### config.mk
export PLATFORM = asap7
export DESIGN_NAME = slice_decode_sequencer
export DESIGN_NICKNAME = d
export VERILOG_FILES = /design/src/rtl/slice_decode_sequencer.sv
export SDC_FILE = /design/constraint.sdc
export NUM_CORES = 1
export LEC_CHECK = 0
export ABC_AREA = 0
export BUFFER_PORTS_ARGS = -buffer_cell BUFx2_ASAP7_75t_R
export CAP_MARGIN = 0
export CORE_ASPECT_RATIO = 1.2
export CORE_MARGIN = 1
export CORE_UTILIZATION = 55
export CORNER = TC
export DETAILED_ROUTE_END_ITERATION = 8
export GPL_TIMING_DRIVEN = 0
export PLACE_DENSITY_LB_ADDON = 0.05
export RECOVER_POWER = 25
export SLEW_MARGIN = 10
export SYNTH_ARGS = -nofsm -noshare
export SYNTH_HDL_FRONTEND = slang
export SYNTH_SLANG_ARGS = --single-unit
### constraint.sdc
# times in ps, capacitances in fF
create_clock -name clock -period 1070 [get_ports clock]
set_clock_uncertainty 15 [all_clocks]
set_input_delay 214 -clock clock [delete_from_list [all_inputs] [get_ports clock]]
set_output_delay 214 -clock clock [all_outputs]
set_load 2 [all_outputs]
### src/rtl/slice_decode_sequencer.sv
// slice_decode_sequencer: steps one slice through the DC VLD, drain, AC VLD and IDCT phases.
// Every output is a flop, loaded from the next-state value so it is valid in a state's first cycle.
module slice_decode_sequencer #(
   parameter int DC_VLD_LAT = 2,
   parameter int IDCT_TIME  = 12
) (
   input  logic        clock,
   input  logic        reset_n,
   input  logic        slice_start,
   input  logic [31:0] block_num,
   input  logic        ac_vld_done,
   output logic        busy,
   output logic        dc_vld_enable,
   output logic [31:0] dc_vld_counter,
   output logic        ac_vld_enable,
   output logic [31:0] ac_vld_counter,
   output logic        idct_enable,
   output logic [31:0] idct_counter,
   output logic        slice_done,
   output logic        slice_overrun,
   output logic        ac_timeout,
   output logic [31:0] sequence_counter
);
   typedef enum logic [2:0] {IDLE, DC, DC_DRAIN, AC, IDCT, DONE} state_t;
   localparam logic [31:0] DRAIN_LAST = 32'(DC_VLD_LAT - 1);
   state_t      state_q, state_d;
   logic [31:0] nb_q, nb_d;
   logic [31:0] drain_q, drain_d;
   logic [31:0] dc_cnt_q, dc_cnt_d;
   logic [31:0] ac_cnt_q, ac_cnt_d;
   logic [31:0] idct_cnt_q, idct_cnt_d;
   logic [31:0] seq_q, seq_d;
   logic        busy_q, busy_d;
   logic        dc_en_q, dc_en_d;
   logic        ac_en_q, ac_en_d;
   logic        idct_en_q, idct_en_d;
   logic        done_q, done_d;
   logic        ovr_q, ovr_d;
   logic        tmo_q, tmo_d;
   logic [31:0] ac_last, idct_last;
   assign ac_last   = nb_q * 32'd63 - 32'd1;
   assign idct_last = nb_q + 32'(IDCT_TIME) - 32'd1;
   always_comb begin
      state_d = state_q;
      nb_d    = nb_q;
      tmo_d   = tmo_q;
      ovr_d   = slice_start && (state_q != IDLE || block_num == 32'd0);
      case (state_q)
         IDLE: if (slice_start && block_num != 32'd0) begin
            state_d = DC;
            nb_d    = block_num;
            tmo_d   = 1'b0;
         end
         DC:       if (dc_cnt_q == nb_q - 32'd1) state_d = (DC_VLD_LAT == 0) ? AC : DC_DRAIN;
         DC_DRAIN: if (drain_q == DRAIN_LAST) state_d = AC;
         // ac_vld_done takes priority over the timeout on the same cycle
         AC: if (ac_vld_done) state_d = IDCT;
            else if (ac_cnt_q == ac_last) begin
               state_d = IDCT;
               tmo_d   = 1'b1;
            end
         IDCT:    if (idct_cnt_q == idct_last) state_d = DONE;
         DONE:    state_d = IDLE;
         default: state_d = IDLE;
      endcase
      busy_d     = state_d != IDLE;
      dc_en_d    = state_d == DC;
      ac_en_d    = state_d == AC;
      idct_en_d  = state_d == IDCT;
      done_d     = state_d == DONE;
      drain_d    = (state_q == DC_DRAIN && state_d == DC_DRAIN) ? drain_q + 32'd1 : 32'd0;
      dc_cnt_d   = (state_q == DC && state_d == DC) ? dc_cnt_q + 32'd1 : 32'd0;
      ac_cnt_d   = (state_q == AC && state_d == AC) ? ac_cnt_q + 32'd1 : 32'd0;
      idct_cnt_d = (state_q == IDCT && state_d == IDCT) ? idct_cnt_q + 32'd1 : 32'd0;
      seq_d      = (state_q == IDLE || state_d == IDLE) ? 32'd0 : seq_q + 32'd1;
   end
   always_ff @(posedge clock or negedge reset_n) begin
      if (!reset_n) begin
         state_q    <= IDLE;
         nb_q       <= '0;
         drain_q    <= '0;
         dc_cnt_q   <= '0;
         ac_cnt_q   <= '0;
         idct_cnt_q <= '0;
         seq_q      <= '0;
         busy_q     <= 1'b0;
         dc_en_q    <= 1'b0;
         ac_en_q    <= 1'b0;
         idct_en_q  <= 1'b0;
         done_q     <= 1'b0;
         ovr_q      <= 1'b0;
         tmo_q      <= 1'b0;
      end else begin
         state_q    <= state_d;
         nb_q       <= nb_d;
         drain_q    <= drain_d;
         dc_cnt_q   <= dc_cnt_d;
         ac_cnt_q   <= ac_cnt_d;
         idct_cnt_q <= idct_cnt_d;
         seq_q      <= seq_d;
         busy_q     <= busy_d;
         dc_en_q    <= dc_en_d;
         ac_en_q    <= ac_en_d;
         idct_en_q  <= idct_en_d;
         done_q     <= done_d;
         ovr_q      <= ovr_d;
         tmo_q      <= tmo_d;
      end
   end
   assign busy             = busy_q;
   assign dc_vld_enable    = dc_en_q;
   assign dc_vld_counter   = dc_cnt_q;
   assign ac_vld_enable    = ac_en_q;
   assign ac_vld_counter   = ac_cnt_q;
   assign idct_enable      = idct_en_q;
   assign idct_counter     = idct_cnt_q;
   assign slice_done       = done_q;
   assign slice_overrun    = ovr_q;
   assign ac_timeout       = tmo_q;
   assign sequence_counter = seq_q;
endmodule

### asap7_excerpts/config.mk
# From asap7/config.mk (excerpt)
# A value set with ?= is a default, which the design's own settings replace.
export DONT_USE_CELLS          = *x1p*_ASAP7* *xp*_ASAP7*
export DONT_USE_CELLS          += SDF* ICG*
export PLACE_DENSITY ?= 0.60
export MIN_ROUTING_LAYER       ?= M2
export MIN_CLK_ROUTING_LAYER   ?= M4
export MAX_ROUTING_LAYER       ?= M7
### asap7_excerpts/tech.lef
# From asap7/lef/asap7_tech_1x_201209.lef (excerpt)
LAYER M2
  TYPE ROUTING ;
  DIRECTION HORIZONTAL ;
  WIDTH 0.018 ;
  PITCH 0.045 0.036 ;
END M2
LAYER M3
  TYPE ROUTING ;
  DIRECTION VERTICAL ;
  PITCH 0.036 ;
  WIDTH 0.018 ;
END M3
LAYER M4
  TYPE ROUTING ;
  DIRECTION HORIZONTAL ;
  PITCH 0.048 ;
  WIDTH 0.024 ;
END M4
LAYER M5
  TYPE ROUTING ;
  DIRECTION VERTICAL ;
  PITCH 0.048 ;
  WIDTH 0.024 ;
END M5
LAYER M6
  TYPE ROUTING ;
  DIRECTION HORIZONTAL ;
  PITCH 0.064 ;
  WIDTH 0.032 ;
END M6
LAYER M7
  TYPE ROUTING ;
  DIRECTION VERTICAL ;
  PITCH 0.064 ;
  WIDTH 0.032 ;
  TYPE ROUTING ;
  DIRECTION VERTICAL ;
END M7
# From asap7/lef/asap7sc7p5t_28_R_1x_220121a.lef (excerpt)
SITE asap7sc7p5t
  CLASS CORE ;
  SIZE 0.054 BY 0.270 ;
END asap7sc7p5t
### asap7_excerpts/setRC.tcl
# From asap7/setRC.tcl (excerpt)
# kohm/um and fF/um, for estimates until the routed wires are extracted.
set_layer_rc -layer M2 -resistance 4.62311E-02 -capacitance 1.84542E-01
set_layer_rc -layer M3 -resistance 3.63251E-02 -capacitance 1.53955E-01
set_layer_rc -layer M4 -resistance 2.03083E-02 -capacitance 1.89434E-01
set_layer_rc -layer M5 -resistance 1.93005E-02 -capacitance 1.71593E-01
set_layer_rc -layer M6 -resistance 1.18619E-02 -capacitance 1.76146E-01
set_layer_rc -layer M7 -resistance 1.25311E-02 -capacitance 1.47030E-01
set_wire_rc -signal -resistance 3.23151E-02 -capacitance 1.73323E-01
set_wire_rc -clock -resistance 5.13971E-02 -capacitance 1.44549E-01
### asap7_excerpts/cells.lib
/* Excerpt of the cell library that the flow read, with its values unchanged. Cells: for some kinds
   of gate, the type with the most instances after synthesis (run 1). Some cells of the worst setup
   path after layout (run 1) are included. Delay tables are given for some arcs of that path, cut to
   the rows and columns near its slews and loads. Of an arc's conditions, only those that set its
   delay on the path are kept. Units and nominal conditions, the same in each file, are given once.
   Everything else is left out. */
/* asap7/lib/NLDM/asap7sc7p5t_AO_RVT_TT_nldm_211120.lib.gz */
library (asap7sc7p5t_AO_RVT_TT_nldm_211120) {
  delay_model : table_lookup;
  capacitive_load_unit (1,ff);
  leakage_power_unit : "1pW";
  time_unit : "1ps";
  voltage_unit : "1V";
  input_threshold_pct_fall : 50;
  input_threshold_pct_rise : 50;
  nom_temperature : 25;
  nom_voltage : 0.7;
  output_threshold_pct_fall : 50;
  output_threshold_pct_rise : 50;
  slew_lower_threshold_pct_fall : 10;
  slew_lower_threshold_pct_rise : 10;
  slew_upper_threshold_pct_fall : 90;
  slew_upper_threshold_pct_rise : 90;
  operating_conditions (PVT_0P7V_25C) {
    process : 1;
    temperature : 25;
    voltage : 0.7;
  }
  lu_table_template (delay_template_7x7_x1) {
    variable_1 : input_net_transition;
    variable_2 : total_output_net_capacitance;
  }
  cell (AO221x1_ASAP7_75t_R) {
    area : 0.1458;
    pin (Y) {
      direction : output;
      function : "(A1 * A2) + (B1 * B2) + (C)";
      timing () {
        related_pin : "C";
        timing_sense : positive_unate;
        timing_type : combinational;
        when : "(A1 * !A2 * B1 * !B2)";
        cell_fall (delay_template_7x7_x1) {
          index_1 ("5, 10, 20");
          index_2 ("0.72, 1.44");
          values ( \
            "29.3357, 32.9187", \
            "30.5744, 34.1732", \
            "33.0316, 36.6469" \
          );
        }
      }
    }
    pin (A1) {
      direction : input;
      capacitance : 0.47191;
    }
    pin (A2) {
      direction : input;
      capacitance : 0.437606;
    }
    pin (B1) {
      direction : input;
      capacitance : 0.517836;
    }
    pin (B2) {
      direction : input;
      capacitance : 0.484954;
    }
    pin (C) {
      direction : input;
      capacitance : 0.481658;
    }
  }
}
/* asap7/lib/NLDM/asap7sc7p5t_INVBUF_RVT_TT_nldm_220122.lib.gz */
library (asap7sc7p5t_INVBUF_RVT_TT_nldm_211120) {
  cell (INVx1_ASAP7_75t_R) {
    area : 0.04374;
    leakage_power () {
      value : 51.1588;
    }
    pin (Y) {
      direction : output;
      function : "!A";
    }
    pin (A) {
      direction : input;
      capacitance : 0.619928;
    }
  }
}
/* asap7/lib/NLDM/asap7sc7p5t_SEQ_RVT_TT_nldm_220123.lib */
library (asap7sc7p5t_SEQ_RVT_TT_nldm_220123) {
  cell (DFFASRHQNx1_ASAP7_75t_R) {
    area : 0.37908;
    leakage_power () {
      value : 288.555;
    }
    pin (QN) {
      direction : output;
      function : "IQN";
    }
    pin (CLK) {
      direction : input;
      capacitance : 0.462899;
    }
    pin (D) {
      direction : input;
      capacitance : 0.561679;
    }
    pin (RESETN) {
      direction : input;
      capacitance : 0.73979;
    }
    pin (SETN) {
      direction : input;
      capacitance : 1.07945;
    }
    ff (IQN,IQNN) {
      clear : "!SETN";
      clocked_on : "CLK";
      next_state : "!D";
      preset : "!RESETN";
    }
  }
}
/* asap7/lib/NLDM/asap7sc7p5t_SIMPLE_RVT_TT_nldm_211120.lib.gz */
library (asap7sc7p5t_SIMPLE_RVT_TT_nldm_211120) {
  lu_table_template (delay_template_7x7_x1) {
    variable_1 : input_net_transition;
    variable_2 : total_output_net_capacitance;
  }
  cell (AND2x2_ASAP7_75t_R) {
    area : 0.08748;
    pin (Y) {
      direction : output;
      function : "(A * B)";
      timing () {
        related_pin : "B";
        timing_sense : positive_unate;
        timing_type : combinational;
        cell_fall (delay_template_7x7_x1) {
          index_1 ("20, 40, 80, 160");
          index_2 ("1.44, 2.88, 5.76");
          values ( \
            "24.3725, 27.4639, 32.7735", \
            "30.8326, 34.0313, 39.3245", \
            "39.9316, 43.3393, 48.9381", \
            "52.7046, 56.5145, 62.5248" \
          );
        }
      }
    }
    pin (A) {
      direction : input;
      capacitance : 0.483326;
    }
    pin (B) {
      direction : input;
      capacitance : 0.526322;
    }
  }
  cell (FAx1_ASAP7_75t_R) {
    area : 0.20412;
    pin (CON) {
      direction : output;
      function : "(!A * !B) + (!A * !CI) + (!B * !CI)";
    }
    pin (SN) {
      direction : output;
      function : "(A * B * !CI) + (A * !B * CI) + (!A * B * CI) + (!A * !B * !CI)";
      timing () {
        related_pin : "B";
        timing_sense : non_unate;
        timing_type : combinational;
        cell_fall (delay_template_7x7_x1) {
          index_1 ("5, 10, 20");
          index_2 ("1.44, 2.88, 5.76");
          values ( \
            "50.6579, 77.52, 131.066", \
            "51.9429, 78.9884, 132.571", \
            "55.1038, 82.0591, 135.794" \
          );
        }
      }
    }
    pin (A) {
      direction : input;
      capacitance : 1.82696;
    }
    pin (B) {
      direction : input;
      capacitance : 1.99671;
    }
    pin (CI) {
      direction : input;
      capacitance : 1.49446;
    }
  }
  cell (XNOR2x2_ASAP7_75t_R) {
    area : 0.16038;
    leakage_power () {
      value : 236.537;
    }
    pin (Y) {
      direction : output;
      function : "(A * B) + (!A * !B)";
      timing () {
        related_pin : "B";
        timing_sense : negative_unate;
        timing_type : combinational;
        when : "!A";
        cell_rise (delay_template_7x7_x1) {
          index_1 ("80, 160");
          index_2 ("2.88, 5.76");
          values ( \
            "47.8157, 53.7842", \
            "57.0743, 63.1054" \
          );
        }
      }
    }
    pin (A) {
      direction : input;
      capacitance : 0.972655;
    }
    pin (B) {
      direction : input;
      capacitance : 0.940348;
    }
  }
}
* After elaboration in Yosys (flattened, before gate mapping) *
Index checks and enable logic that the tools add are counted.

cells by class
  $add $sub $neg = 9
  $mul = 1
  equality and inequality tests = 16
  muxes and demuxes = 16
  reductions and logical operators = 17

operators with widths
  operator                 count
  $add A32 B1 Y32 const B  5
  $mux W32                 5
  $eq A32 B32 Y1           3
  $sub A32 B1 Y32 const B  3
  $add A32 B4 Y32 const B  1
  $eq A32 B1 Y1 const B    1
  $logic_not A32 Y1        1
  $mul A32 B6 Y32 const B  1
  $reduce_bool A32 Y1      1
  $mux W3                  6
  $pmux W3 S5              1
  $eq A3 B2 Y1 const B     4
  $eq A3 B3 Y1 const B     3
  $eq A3 B1 Y1 const B     2
  $logic_and A1 B1 Y1      6
  $logic_not A3 Y1         2
  $ne A2 B2 Y1 const B     3
  $reduce_bool A3 Y1       2
  $reduce_and A4 Y1        1
  $mux W1                  3
  $logic_or A1 B1 Y1       2
  $pmux W1 S2              1
  $reduce_and A2 Y1        1
  $reduce_bool A2 Y1       1

word-level totals
  register bits = 202
  bits of input ports = 36
  output and inout bits = 135
  logic and storage cells = 73

* Longest topological paths before layout *
Gate-level depths: netlist (run 1).

  depth in word-level cells = 9
  gate-level depth with buffers = 20
  gate-level depth less buffers = 17

* Worst setup path before layout (run 1) *
OpenSTA, ideal clock, no wires.

  path kind = reg2reg
  start = register nb_q[5]
  end = register idct_en_q, in the netlist idct_enable
  setup time = 27.4 ps
  arrival time = 881.7 ps
  required time = 1027.6 ps
  path slack = 145.9 ps
  cell stages (with the launch flop) = 20
  buffers on the path = 3
  period minus slack after synthesis = 924.1 ps
  cells stage by stage = DFFASRHQNx1 -> BUFx2 -> BUFx2 -> XOR2x2 -> FAx1 -> FAx1 -> INVx1 -> FAx1 -> XNOR2x2 -> XNOR2x2 -> AO211x2 -> AO221x1 -> OR5x1 -> OR5x1 -> AO211x2 -> OR5x1 -> OR5x1 -> AO22x1 -> BUFx2 -> AOI211x1

between the ends
  longest elaborated chain between the ends = 7
  elaborated cells between the ends (all ways) = 14
  those cells by class = 4 x add/sub; 1 x mul; 4 x eq/ne; 5 x mux

ends and longest elaborated chain
  item                    line  RTL
  from (decl)             27    logic [31:0] nb_q, nb_d;
  from (signal assigned)  95    nb_q <= nb_d;
  $mul A32 B6 Y32         41    assign ac_last = nb_q * 32'd63 - 32'd1;
  $sub A32 B1 Y32         41
  $eq A32 B32 Y1          58    else if (ac_cnt_q == ac_last) begin
  $mux W3                 58
  $mux W3                 57    AC: if (ac_vld_done) state_d = IDCT;
  $pmux W3 S5 (*)         48    case (state_q)
  net state_d[1]          26    state_t state_q, state_d;
  $eq A3 B3 Y1 (*)        69    idct_en_d = state_d == IDCT;
  net idct_en_d           36    logic idct_en_q, idct_en_d;
  to (signal assigned)    104   idct_en_q <= idct_en_d;
  to (decl)               36

Mark *: on every way through the listed nets, which the timed path passes. The rest lies on a longest branch.
A chain may end at the register's enable or synchronous reset.

* Worst setup path in the final report (run 1) *
  start = register nb_q[5]
  end = register ac_cnt_q[31], in the netlist ac_vld_counter[31]

between the ends
  longest elaborated chain between the ends = 9
  elaborated cells between the ends (all ways) = 16
  those cells by class = 4 x add/sub; 1 x mul; 4 x eq/ne; 6 x mux; 1 x reduce/logical

ends and longest elaborated chain
  item                     line  RTL
  $mul A32 B6 Y32          41
  $sub A32 B1 Y32          41
  $eq A32 B32 Y1           58
  $mux W3                  58
  $mux W3                  57
  $pmux W3 S5 (*)          48
  $eq A3 B2 Y1 (*)         73    ac_cnt_d = (state_q == AC && state_d == AC) ? ac_cnt_q + 32'd1 : 32'd0;
  $logic_and A1 B1 Y1 (*)  73
  $mux W32 (*)             73
  net ac_cnt_d[31]         30    logic [31:0] ac_cnt_q, ac_cnt_d;
  to (signal assigned)     98    ac_cnt_q <= ac_cnt_d;
  to (decl)                30

Marks and branches as above.

* Cells and area after synthesis (run 1), for the excerpt's cell types *
instances and area
  cell                           count  total area (um2)
  INVx1                          265    11.591
  DFFASRHQNx1                    202    76.574
  XNOR2x2                        170    27.265
  FAx1                           105    21.433
  AND2x2                         76     6.648
  AO221x1                        4      0.583
  types not in the excerpt (33)  1007   103.562
  all cells                      1829   247.656

* Slew, load and delay along the final worst setup path (run 1) *
With extracted wires. A load is pins plus wire; the timer also models wire resistance, so a delay can differ from the table's value at that load.

start of the path
  path kind = reg2reg
  clock arrival at the launching flip-flop = 80.8 ps

arcs
  cell         arc        edge in and out  wire delay to the input (ps)  input slew (ps)  output load (fF)  cell delay (ps)
  DFFASRHQNx1  CLK -> QN  rise -> fall     0.0                           16.0             6.21              85.8
  BUFx2        A -> Y     fall -> fall     0.4                           60.9             7.78              46.3
  BUFx2        A -> Y     fall -> fall     0.9                           33.9             10.87             44.7
  XOR2x2       A -> Y     fall -> rise     1.6                           43.8             2.07              44.6
  FAx1         B -> SN    rise -> fall     0.1                           16.1             2.13              66.4
  FAx1         B -> CON   fall -> rise     0.2                           67.0             0.66              37.2
  FAx1         CON -> SN  rise -> fall     0.0                           45.2             0.69              18.8
  INVx1        A -> Y     fall -> rise     0.0                           32.7             1.55              19.2
  FAx1         CI -> SN   rise -> fall     0.1                           22.2             4.90              118.9
  XNOR2x2      B -> Y     fall -> rise     0.5                           145.0            3.73              56.9
  XNOR2x2      B -> Y     rise -> fall     0.6                           25.6             2.20              41.2
  AO211x2      A2 -> Y    fall -> fall     0.1                           15.3             1.54              26.5
  AO221x1      C -> Y     fall -> fall     0.3                           11.2             1.20              33.2
  OR5x1        C -> Y     fall -> fall     0.2                           15.5             0.64              44.7
  OR5x1        E -> Y     fall -> fall     0.1                           15.2             1.14              50.1
  AO211x2      C -> Y     fall -> fall     0.1                           19.3             1.22              26.0
  OR5x1        E -> Y     fall -> fall     0.2                           9.9              0.62              45.9
  OR5x1        E -> Y     fall -> fall     0.1                           15.1             7.43              75.4
  AND2x2       B -> Y     fall -> fall     1.4                           66.3             4.34              42.5
  BUFx2        A -> Y     fall -> fall     0.2                           22.2             7.75              35.1
  AND2x2       A -> Y     fall -> fall     2.3                           33.7             0.69              28.3

at the end point
  arrival time = 1077.9 ps
  required time = 1128.3 ps
  path slack = 50.4 ps

==> results.md, run 1 <==
* Status: finished clean
* Root buf cell: BUFx8
* Diodes inserted at 0
* Area grow syn2layout at 12.9%
* Die area at 540 µm²
* DRT Wirelength at approximately 5.2 mm
* Synth Flop Type: DFFASRHQNx1
* Synth top cells by count: INVx1 (265), DFFASRHQNx1 (202), XNOR2x2 (170)
* Fmax at between 900 and 1000 MHz
* Count leader, synth: INVx1
* Worst hold-check path type: flop to flop
* Syn. warnings at 1
* Number of DRC markers in iteration 0 at 459
* Filler cells at around 2.5k
* Hold Fails Final Rpt at 0
* Post-Syn Instances at 1829
* GR Overflow Total at 0
* Max-cap viol count at 0
* Final setup fails at 0
* Max Fanout on Critical Path at 10
* Antenna Nets Post-Route at 0
* Reg area at between 70 and 80 µm²
* Top cell type's share of synthesized area at a little under a third
* Overall Global Routing Usage at 11.7%
* Slew HR at under 10%
* Share of cells above drive strength 1 at 33.7%
* First-pass iteration count of the detailed router at 4
* Crit. End Element: flop
* RD Place Congestion at between 0.6 and 0.7
* Post-route clock period utilization at between 90% and 100%
* Die Width at approximately 21 µm
* WP data required at ~1100 ps
* Worst Path Arrival at roughly 1100 ps
* RSZ-0062 raised after global routing: no
* Critical R2R Launch: nb_q[5]$_DFFE_PN0P_
* Area contributors post-synth: DFFASRHQNx1 (31%), XNOR2x2 (11%), FAx1 (8.7%)
* Die height at 25.2 µm
* Post-synth cell types at 39
* DP HPWL at 4.32 mm
* WS Path Type: flop to flop
* Vias per inst at 7.20
* Via count at approximately 17k
* Clk buf depth at 3
* Multi-input logic area at 154 µm²
* CTS Buf Count at 13
* CTS sink cnt at roughly 200
* CTS clk-pin slew, worst paths at between 15 and 20 ps
* # Post-CTS Setup Buffers at 0
* Flop and latch count out of synthesis at about 200
* IO Pins at 171
* Post-route minimum period at about 1000 ps
* CTS Hold Bufs at 0
* Cell Rows at 85
* Largest net degree at the start of global routing at a little over 70
* Port Buf Inserts at 170
* Fraction of registers with async set/reset at between 90% and 100%
* Initial core utilization at between 50% and 60%
* # DRC at 0
* CTS tree: built
* # resized after CTS at 0
* Skew-Pair Late Insertion Delay at between 80 and 90 ps
* Post-Syn Area per Cell at around 0.14 µm²
* Post-synth top area cell: DFFASRHQNx1
* Crit path from: nb_q[5]$_DFFE_PN0P_
* Post-Syn Area at between 200 and 250 µm²
* H-tree Lvls at 1
* Setup TNS at 0 ps
* DR WL/cell at 2.19 µm
* Min-Delay Startpoint: ac_timeout$_DFFE_PN0P_
* Post-synthesis sequential area ratio at a little under a third
* Slew Limit Fails at 0
* Measured slew at the worst slew-check pin at between 300 and 400 ps
* First-pass GRT wire length at approximately 8 mm
* Core area at approximately 440 µm²
* Vias in the first global route at 16.1k
* Worst Setup Start Kind: flop
* # nets final at between 2k and 2.5k
metrics by stage:
step | hold slack (ps) | std cells | area, µm² | setup slack, ps | utilization (%)
after global routing | 44.4 | 2393 | 280 | 26.3 | 63.0
final | 42.6 | 2393 | 280 | 50.4 | 63.0
after floorplan | 40.6 | 2030 | 256 | 146 | -
after global placement | 42.8 | 2370 | 274 | 63.4 | 61.7
after CTS | 42.6 | 2393 | 280 | 51.1 | 63.1
after detailed placement | 43.1 | 2372 | 275 | 56.6 | 61.9
state kept, by name, summed over array words and instances (netlist names), 3 cells and up:
name / cells
drain_q: 32
ac_vld_counter: 32
nb_q: 32
state_q: 3
dc_vld_counter: 32
idct_counter: 32
sequence_counter: 32
cell families after synthesis:
group | share of synthesized area (%)
simple gates | 25.6
buf+inv | 6.71
xor+xnor | 16.5
compound gates | 10.3
flops | 30.9
fa+ha+maj | 10.0
other cells | 0.0177
path summary, 6_finish.rpt:
kind                                                     end  slack, ps  depth (start not counted)
worst max register to register  ac_vld_counter[31]$_DFF_PN0_         50                         19
worst min register to register        ac_timeout$_DFFE_PN0P_         43                          1
worst max-delay path            ac_vld_counter[31]$_DFF_PN0_         50                         19
min in group asynchronous       ac_vld_counter[31]$_DFF_PN0_        176                          1
worst min-delay path                  ac_timeout$_DFFE_PN0P_         43                          1
max in group asynchronous              drain_q[23]$_DFF_PN0_        515                          3
per-layer routing:
metal | part of all wire, % | up-vias | GRT usage (%) | wire length [µm]
M7 | 0 | - | 0 | 0
M6 | 0 | 0 | 0 | 0
M5 | 2.9 | 0 | 2.33 | 151
M4 | 9.6 | 116 | 2.77 | 502
M3 | 55 | 932 | 26.7 | 2870
M2 | 33 | 9809 | 24.4 | 1710
M1 | - | 6372 | - | -
area by class of cell:
cell class	instances	area share [%]
buffer	69	1.80
clock buffer	16	1.46
clock inverter	5	0.417
inverter	265	4.15
multi-input combinational	1292	55.2
sequential	202	27.4
tap	170	1.77
tie	202	3.16
timing repair buffer	172	4.62
worst max-delay path, stage by stage (launching register included):
cell	delay, ps
DFFASRHQNx1	86
BUFx2	46
BUFx2	45
XOR2x2	45
FAx1	66
FAx1	56
INVx1	19
FAx1	119
XNOR2x2	57
XNOR2x2	41
AO211x2	27
AO221x1	33
OR5x1	45
OR5x1	50
AO211x2	26
OR5x1	46
OR5x1	75
AND2x2	43
BUFx2	35
AND2x2	28
cell usage in the layout (no fill, tap or decap), types with 2 or more instances in the layout:
| master | instances |
|---|---|
| INVx1 | 265 |
| BUFx2 | 242 |
| DFFASRHQNx1 | 202 |
| TIEHIx1 | 202 |
| XNOR2x2 | 170 |
| AND3x1 | 152 |
| NAND2x1 | 117 |
| FAx1 | 105 |
| XOR2x2 | 83 |
| OR3x1 | 79 |
| AO21x1 | 77 |
| AND2x2 | 76 |
| OR2x2 | 66 |
| NOR2x1 | 60 |
| OR4x1 | 56 |
| OAI21x1 | 42 |
| OA21x2 | 32 |
| MAJx2 | 26 |
| OR5x1 | 26 |
| AND4x1 | 21 |
| OA211x2 | 17 |
| AND5x1 | 15 |
| AOI21x1 | 12 |
| NOR3x1 | 11 |
| BUFx16f | 10 |
| AO32x1 | 7 |
| AO22x1 | 5 |
| NAND3x1 | 5 |
| AO211x2 | 5 |
| OA22x2 | 4 |
| OA31x2 | 4 |
| OAI22x1 | 4 |
| AO221x1 | 4 |
| AOI211x1 | 3 |
| BUFx8 | 3 |
| AO31x2 | 2 |
| OA221x2 | 2 |
| CKINVDCx5p33 | 2 |
| INVx4 | 2 |
Power of run 1 is left out: the tool's default activity adds up to more than one toggle a clock period on the data nets, which glitch-free logic cannot reach.
==> inputs of run 2 (changes only) <==
ABC_AREA = 1   (was 0)
==> run 2 against run 1 <==
  * Clock-buffer cell count increased by 1
  * Fmax increased by 5.2%
  * Highest routed layer unchanged
  * Via count increased by 4.7%
==> results.md, run 2 <==
* RSZ-0062 raised after global routing: no (unchanged)
* Flop and latch count out of synthesis at 202 (unchanged)
* DRT Wirelength at 5.46 mm (was 5.24 mm)
* Top cell type's share of synthesized area at 28.7% (was 30.9%)
* Worst Setup Start Kind: flop (unchanged)
* Initial core utilization at 55.4% (was 55.8%)
* Post-synthesis sequential area ratio at 28.7% (was 30.9%)
* Via count at 18.0k (was 17.2k)
* IO Pins at 171 (unchanged)
* Skew-Pair Late Insertion Delay at 86 ps (was 83 ps)
* Dpl ws at 92.8 ps (was 56.6 ps)
* Slew HR at 6.63% (was 1.04%)
* Setup TNS at 0 ps (unchanged)
* Count leader, synth: INVx1 (unchanged)
* Antenna Nets Post-Route at 0 (unchanged)
* Die Width at 22.1 µm (was 21.4 µm)
* Status: finished clean (unchanged)
* Synth Flop Type: DFFASRHQNx1 (unchanged)
* Port Buf Inserts at 170 (unchanged)
* Crit. End Element: flop (unchanged)
* Commonest non-fill, non-tap cell in the layout: INVx1 (unchanged)
* Core area at 481 µm² (was 444 µm²)
* CTS sink cnt at 202 (unchanged)
* First-pass GRT wire length at 8.59 mm (was 8.18 mm)
* Worst hold-check path type: flop to flop (unchanged)
* Measured slew at the worst slew-check pin at 299 ps (was 317 ps)
* Slew Limit Fails at 0 (unchanged)
* Worst Path Arrival at 1018 ps (was 1078 ps)
* WP data required at 1119 ps (was 1128 ps)
* Post-route minimum period at 969 ps (was 1020 ps)
* Post-Syn Area at 267 µm² (was 248 µm²)
* Fmax at 1030 MHz (was 981 MHz)
* # nets final at 2629 (was 2358)
* # Post-CTS Setup Buffers at 0 (unchanged)
* RD Place Congestion at 0.603 (was 0.608)
* Hold Fails Final Rpt at 0 (unchanged)
* Vias per inst at 6.74 (was 7.20)
* Post-synth top area cell: DFFASRHQNx1 (unchanged)
* CTS Hold Bufs at 0 (unchanged)
* GR Overflow Total at 0 (unchanged)
* Final Core Density at 62.1% (was 63.0%)
* Cell Rows at 89 (was 85)
* Most frequent cells in the layout: INVx1 (382), BUFx2 (217), NOR2x1 (217) (was INVx1 (265), BUFx2 (242), DFFASRHQNx1 (202), TIEHIx1 (202), XNOR2x2 (170))
* Final WS setup at 101 ps (was 50.4 ps)
* Post-Syn Area per Cell at 0.127 µm² (was 0.135 µm²)
* Final setup fails at 0 (unchanged)
* Clk buf depth at 3 (unchanged)
* # DRC at 0 (unchanged)
* CTS Buf Count at 14 (was 13)
* Max-cap viol count at 0 (unchanged)
* First-pass iteration count of the detailed router at 4 (unchanged)
* CTS clk-pin slew, worst paths at 16 ps (was 17 ps)
* DP HPWL at 4.67 mm (was 4.32 mm)
* H-tree Lvls at 1 (unchanged)
* Post-synth cell types at 47 (was 39)
* Share of cells above drive strength 1 at 28.1% (was 33.7%)
* Root buf cell: BUFx8 (unchanged)
* Number of DRC markers in iteration 0 at 319 (was 459)
* WS Path Type: flop to flop (unchanged)
* Area grow syn2layout at 12.2% (was 12.9%)
* Area contributors post-synth: DFFASRHQNx1 (29%), XOR2x2 (11%), FAx1 (8.0%) (was DFFASRHQNx1 (31%), XNOR2x2 (11%), FAx1 (8.7%))
* Syn. warnings at 1 (unchanged)
* Overall Global Routing Usage at 11.5% (was 11.7%)
* Max Fanout on Critical Path at 10 (unchanged)
* Die area at 577 µm² (was 540 µm²)
* Vias in the first global route at 17.5k (was 16.1k)
* Die height at 26.1 µm (was 25.2 µm)
* Fraction of registers with async set/reset at 100% (unchanged)
* # resized after CTS at 0 (unchanged)
* Diodes inserted at 0 (unchanged)
* CTS tree: built (unchanged)
* Post-Syn Instances at 2098 (was 1829)
* Synth top cells by count: INVx1 (382), NOR2x1 (217), DFFASRHQNx1 (202) (was INVx1 (265), DFFASRHQNx1 (202), XNOR2x2 (170))
* Reg2reg path depth at 27 (was 19)
* Largest net degree at the start of global routing at 59 (was 72)
* Filler cells at 2736 (was 2478)
* Post-route clock period utilization at 90.6% (was 95.3%)
* Worst hold path depth at 1 (unchanged)
* DR WL/cell at 2.04 µm (was 2.19 µm)
-- run 2: cell count changes after synthesis, sizes merged, moves of 65 or more --
cell	change
XOR2	+101
INV	+121
XNOR2	-140
NAND2	+65
NOR2	+194
AO21	+75
-- run 2: logic make-up (layout without fill, tap and decap cells) --
| group | after synthesis | in the layout | synth area share [%] |
|---|---|---|---|
| buf+inv | 447 | 644 | 8.52 |
| simple gates | 842 | 842 | 30.8 |
| other cells | 1 | 202 | 0.0164 |
| flops | 202 | 202 | 28.7 |
| fa+ha+maj | 106 | 106 | 8.09 |
| xor+xnor | 215 | 215 | 12.9 |
| compound gates | 285 | 285 | 10.9 |
-- run 2: stage by stage --
| stage | std cells | hold slack (ps) | instance area, µm² |
|---|---|---|---|
| 2_1_floorplan | 2299 | 40.9 | 275 |
| 3_3_place_gp | 2647 | 42.8 | 293 |
| 3_5_place_dp | 2650 | 44.1 | 294 |
| 4_1_cts | 2674 | 43.7 | 300 |
| 5_1_grt | 2674 | 45.8 | 299 |
| 6_report | 2674 | 44.0 | 299 |
-- run 2: final timing paths --
| check | startpoint | to | slack [ps] |
|---|---|---|---|
| min in group asynchronous | reset_n | ac_vld_counter[2]$_DFF_PN0_ | 134 |
| hold / removal | sequence_counter[28]$_DFF_PN0_ | sequence_counter[28]$_DFF_PN0_ | 44 |
| max in group asynchronous | reset_n | idct_counter[28]$_DFF_PN0_ | 556 |
| setup reg to reg | nb_q[4]$_DFFE_PN0P_ | drain_q[12]$_DFF_PN0_ | 101 |
| hold reg to reg | sequence_counter[28]$_DFF_PN0_ | sequence_counter[28]$_DFF_PN0_ | 44 |
| setup / recovery | nb_q[4]$_DFFE_PN0P_ | drain_q[12]$_DFF_PN0_ | 101 |
-- run 2: final cells by class --
class	instances	area [µm²]	share of cell area (%)
multi-input cells	1448	167	55.9
flip-flops and latches	202	76.6	25.6
inverters	386	17.0	5.68
repair buffers	173	12.6	4.22
tie cells	202	8.84	2.96
plain buffers	61	5.72	1.91
well taps	178	5.19	1.74
clock buffers	17	4.75	1.59
clock inverters	7	1.08	0.361
-- run 2: routing by layer --
| metal | vias up | GRT usage, % | share of wire (%) | wire length (µm) |
|---|---|---|---|---|
| M5 | 0 | 2.25 | 2.8 | 151 |
| M3 | 863 | 25.9 | 54 | 2950 |
| M2 | 10200 | 24.3 | 33 | 1820 |
| M7 | - | 0 | 0 | 0 |
| M6 | 0 | 0 | 0 | 0 |
| M1 | 6881 | - | - | - |
| M4 | 129 | 3.23 | 9.9 | 543 |
-- run 2: worst max-delay path, stage by stage (launching register included) --
cell,delay [ps]
DFFASRHQNx1,94
BUFx3,48
AND2x4,33
NOR2x1,21
FAx1,70
FAx1,57
INVx1,19
FAx1,59
NOR2x1,28
NOR2x1,29
NAND2x1,25
OA21x2,26
INVx1,15
AO21x1,26
AO21x1,32
NAND2x1,24
NAND2x1,13
NOR2x1,12
NOR2x1,15
AOI21x1,16
NAND2x1,12
NOR2x1,15
NAND2x1,20
OAI21x1,18
NOR2x1,37
INVx1,63
BUFx2,50
AND4x1,36
Power of run 2 is left out for the same reason.
==> inputs of run 3 (changes only) <==
CORE_ASPECT_RATIO = unset   (was 1.2)
PLACE_DENSITY = 0.76   (was unset)
PLACE_DENSITY_LB_ADDON = unset   (was 0.05)
==> run 3 against run 2 <==
  * The run now ends with slew limit unresolved
  * Worst setup slack improved by 5.2 ps
  * Critical path depth down 1
  * Hold slack improved by 0.16 ps
  * Largest cell class unchanged
  * Wire length down 0.59%
  * Register-to-register slack gained 5 ps
  * Global-route usage is 0.20 points lower
  * Die area barely moved
==> results.md, run 3 (synthesis results as in run 2) <==
* Port Buf Inserts at 170 (unchanged)
* Setup TNS at 0 ps (unchanged)
* Final WS setup at 106 ps (was 101 ps)
* Number of DRC markers in iteration 0 at 390 (was 319)
* Filler cells at 2560 (was 2736)
* GR Overflow Total at 0 (unchanged)
* Overall Global Routing Usage at 11.3% (was 11.5%)
* Most used routing layer: M2 (was M3)
* M3 usage at 24.4% (was 25.9%)
* CTS tree: built (unchanged)
* GR Util M2 at 25.8% (was 24.3%)
* WP data required at 1117 ps (was 1119 ps)
* WS Path Type: flop to flop (unchanged)
* IO Pins at 171 (unchanged)
* Slew Limit Fails at 15 (was 0)
* Root buf cell: BUFx8 (unchanged)
* Clk buf depth at 3 (unchanged)
* # nets final at 2629 (unchanged)
* Max Fanout on Critical Path at 10 (unchanged)
* Worst Setup Start Kind: flop (unchanged)
* Vias per inst at 6.88 (was 6.74)
* Via count at 18.3k (was 18.0k)
* # DRC at 0 (unchanged)
* Core area at 481 µm² (about the same)
* Crit. End Element: flop (unchanged)
* Share of cells above drive strength 1 at 28.1% (about the same)
* CTS sink cnt at 202 (unchanged)
* Antenna Nets Post-Route at 0 (unchanged)
* Failing checks: slew limit
* Cell Rows at 81 (was 89)
* Skew-Pair Late Insertion Delay at 86 ps (about the same)
* Slew HR at -1.43% (was 6.63%)
* M4 global-route usage at 2.93% (was 3.23%)
* Post-route clock period utilization at 90.1% (was 90.6%)
* CP bufs+invs at 5 (unchanged)
* Diodes inserted at 0 (unchanged)
* DRT Wirelength at 5.43 mm (was 5.46 mm)
* Hold Fails Final Rpt at 0 (unchanged)
* DR WL/cell at 2.04 µm (about the same)
* Measured slew at the worst slew-check pin at 325 ps (was 299 ps)
* First-pass GRT wire length at 8.61 mm (was 8.59 mm)
* CTS Hold Bufs at 0 (unchanged)
* Max incr delay on CP at 85 ps (was 94 ps)
* Final setup fails at 0 (unchanged)
* Slowest CP cell: DFFASRHQNx1 (unchanged)
* Worst hold-check path type: flop to flop (unchanged)
* Die height at 24.0 µm (was 26.1 µm)
* Vias in the first global route at 17.4k (was 17.5k)
* Dpl ws at 110 ps (was 92.8 ps)
* Post-route minimum period at 964 ps (was 969 ps)
* # Post-CTS Setup Buffers at 0 (unchanged)
* First-pass iteration count of the detailed router at 4 (unchanged)
* RD Place Congestion at 0.617 (was 0.603)
* Fmax at 1040 MHz (was 1030 MHz)
* Largest net degree at the start of global routing at 61 (was 59)
* DP HPWL at 4.58 mm (was 4.67 mm)
* Most frequent cells in the layout: INVx1 (382), BUFx2 (220), NOR2x1 (217) (was INVx1 (382), BUFx2 (217), NOR2x1 (217))
* Die area at 577 µm² (about the same)
* Status: finished with violations (was finished clean)
* Worst Path Arrival at 1012 ps (was 1018 ps)
* RSZ-0062 raised after global routing: no (unchanged)
* Die Width at 24.0 µm (was 22.1 µm)
* Top cell by count, worst path: NAND2x1 (was NOR2x1)
* Initial core utilization at 55.4% (about the same)
* Largest delay share family, worst path: simple AND/OR/NAND/NOR gates (unchanged)
* H-tree Lvls at 1 (unchanged)
* # resized after CTS at 0 (unchanged)
* CTS Buf Count at 14 (unchanged)
* CTS clk-pin slew, worst paths at 16 ps (about the same)
* Max-cap viol count at 0 (unchanged)
* Commonest non-fill, non-tap cell in the layout: INVx1 (unchanged)
* Area grow syn2layout at 11.8% (was 12.2%)
run 3: cell types whose count changed in the layout (fill, tap and decap cells not counted), sizes merged:
| cell | previous run | this run |
|---|---|---|
| BUF | 251 | 253 |
| INV | 391 | 389 |
| CKINVDC | 2 | 1 |
run 3: layout make-up:
cell class / count / area [µm²] / area share, %
Sequential cell: 202 / 76.6 / 25.7
Clock buffer: 19 / 4.68 / 1.57
Timing Repair Buffer: 173 / 12.6 / 4.23
Tie cell: 202 / 8.84 / 2.97
Multi-Input combinational cell: 1448 / 167 / 56.1
Inverter: 386 / 17.0 / 5.70
Tap cell: 162 / 4.72 / 1.59
Clock inverter: 4 / 0.656 / 0.220
Buffer: 61 / 5.72 / 1.92
run 3: through the flow:
step / std cells / hold WS (ps) / util [%] / cell area (µm²)
after floorplan: 2299 / 40.9 / - / 275
after global placement: 2631 / 43.9 / 60.8 / 292
after detailed placement: 2634 / 44.1 / 61.1 / 294
after CTS: 2657 / 44.8 / 62.2 / 299
after global routing: 2657 / 46.4 / 62.0 / 298
final: 2657 / 44.1 / 62.0 / 298
run 3: worst reg2reg max path, delay by kind of cell (launching register included):
family	cells	stage delay [ps]
compound gates	5	116
xor+xnor	1	44
fa+ha+maj	3	195
buf+inv	5	215
flops	1	85
simple gates	12	272
run 3: final timing paths:
path,endpoint,startpoint,slack (ps),depth (start not counted)
setup reg to reg,drain_q[14]$_DFF_PN0_,nb_q[8]$_DFFE_PN0P_,106,26
min in group asynchronous,ac_vld_counter[24]$_DFF_PN0_,reset_n,138,1
max in group asynchronous,idct_counter[12]$_DFF_PN0_,reset_n,561,3
setup / recovery,drain_q[14]$_DFF_PN0_,nb_q[8]$_DFFE_PN0P_,106,26
hold / removal,sequence_counter[28]$_DFF_PN0_,sequence_counter[28]$_DFF_PN0_,44,1
hold reg to reg,sequence_counter[28]$_DFF_PN0_,sequence_counter[28]$_DFF_PN0_,44,1
run 3: per-layer routing:
metal | vias to the layer above | wire length [µm]
M5 | 2 | 142
M1 | 6885 | -
M6 | 2 | 0
M3 | 1055 | 2820
M7 | - | 6
M4 | 136 | 601
M2 | 10200 | 1860
Power of run 3 is left out for the same reason.
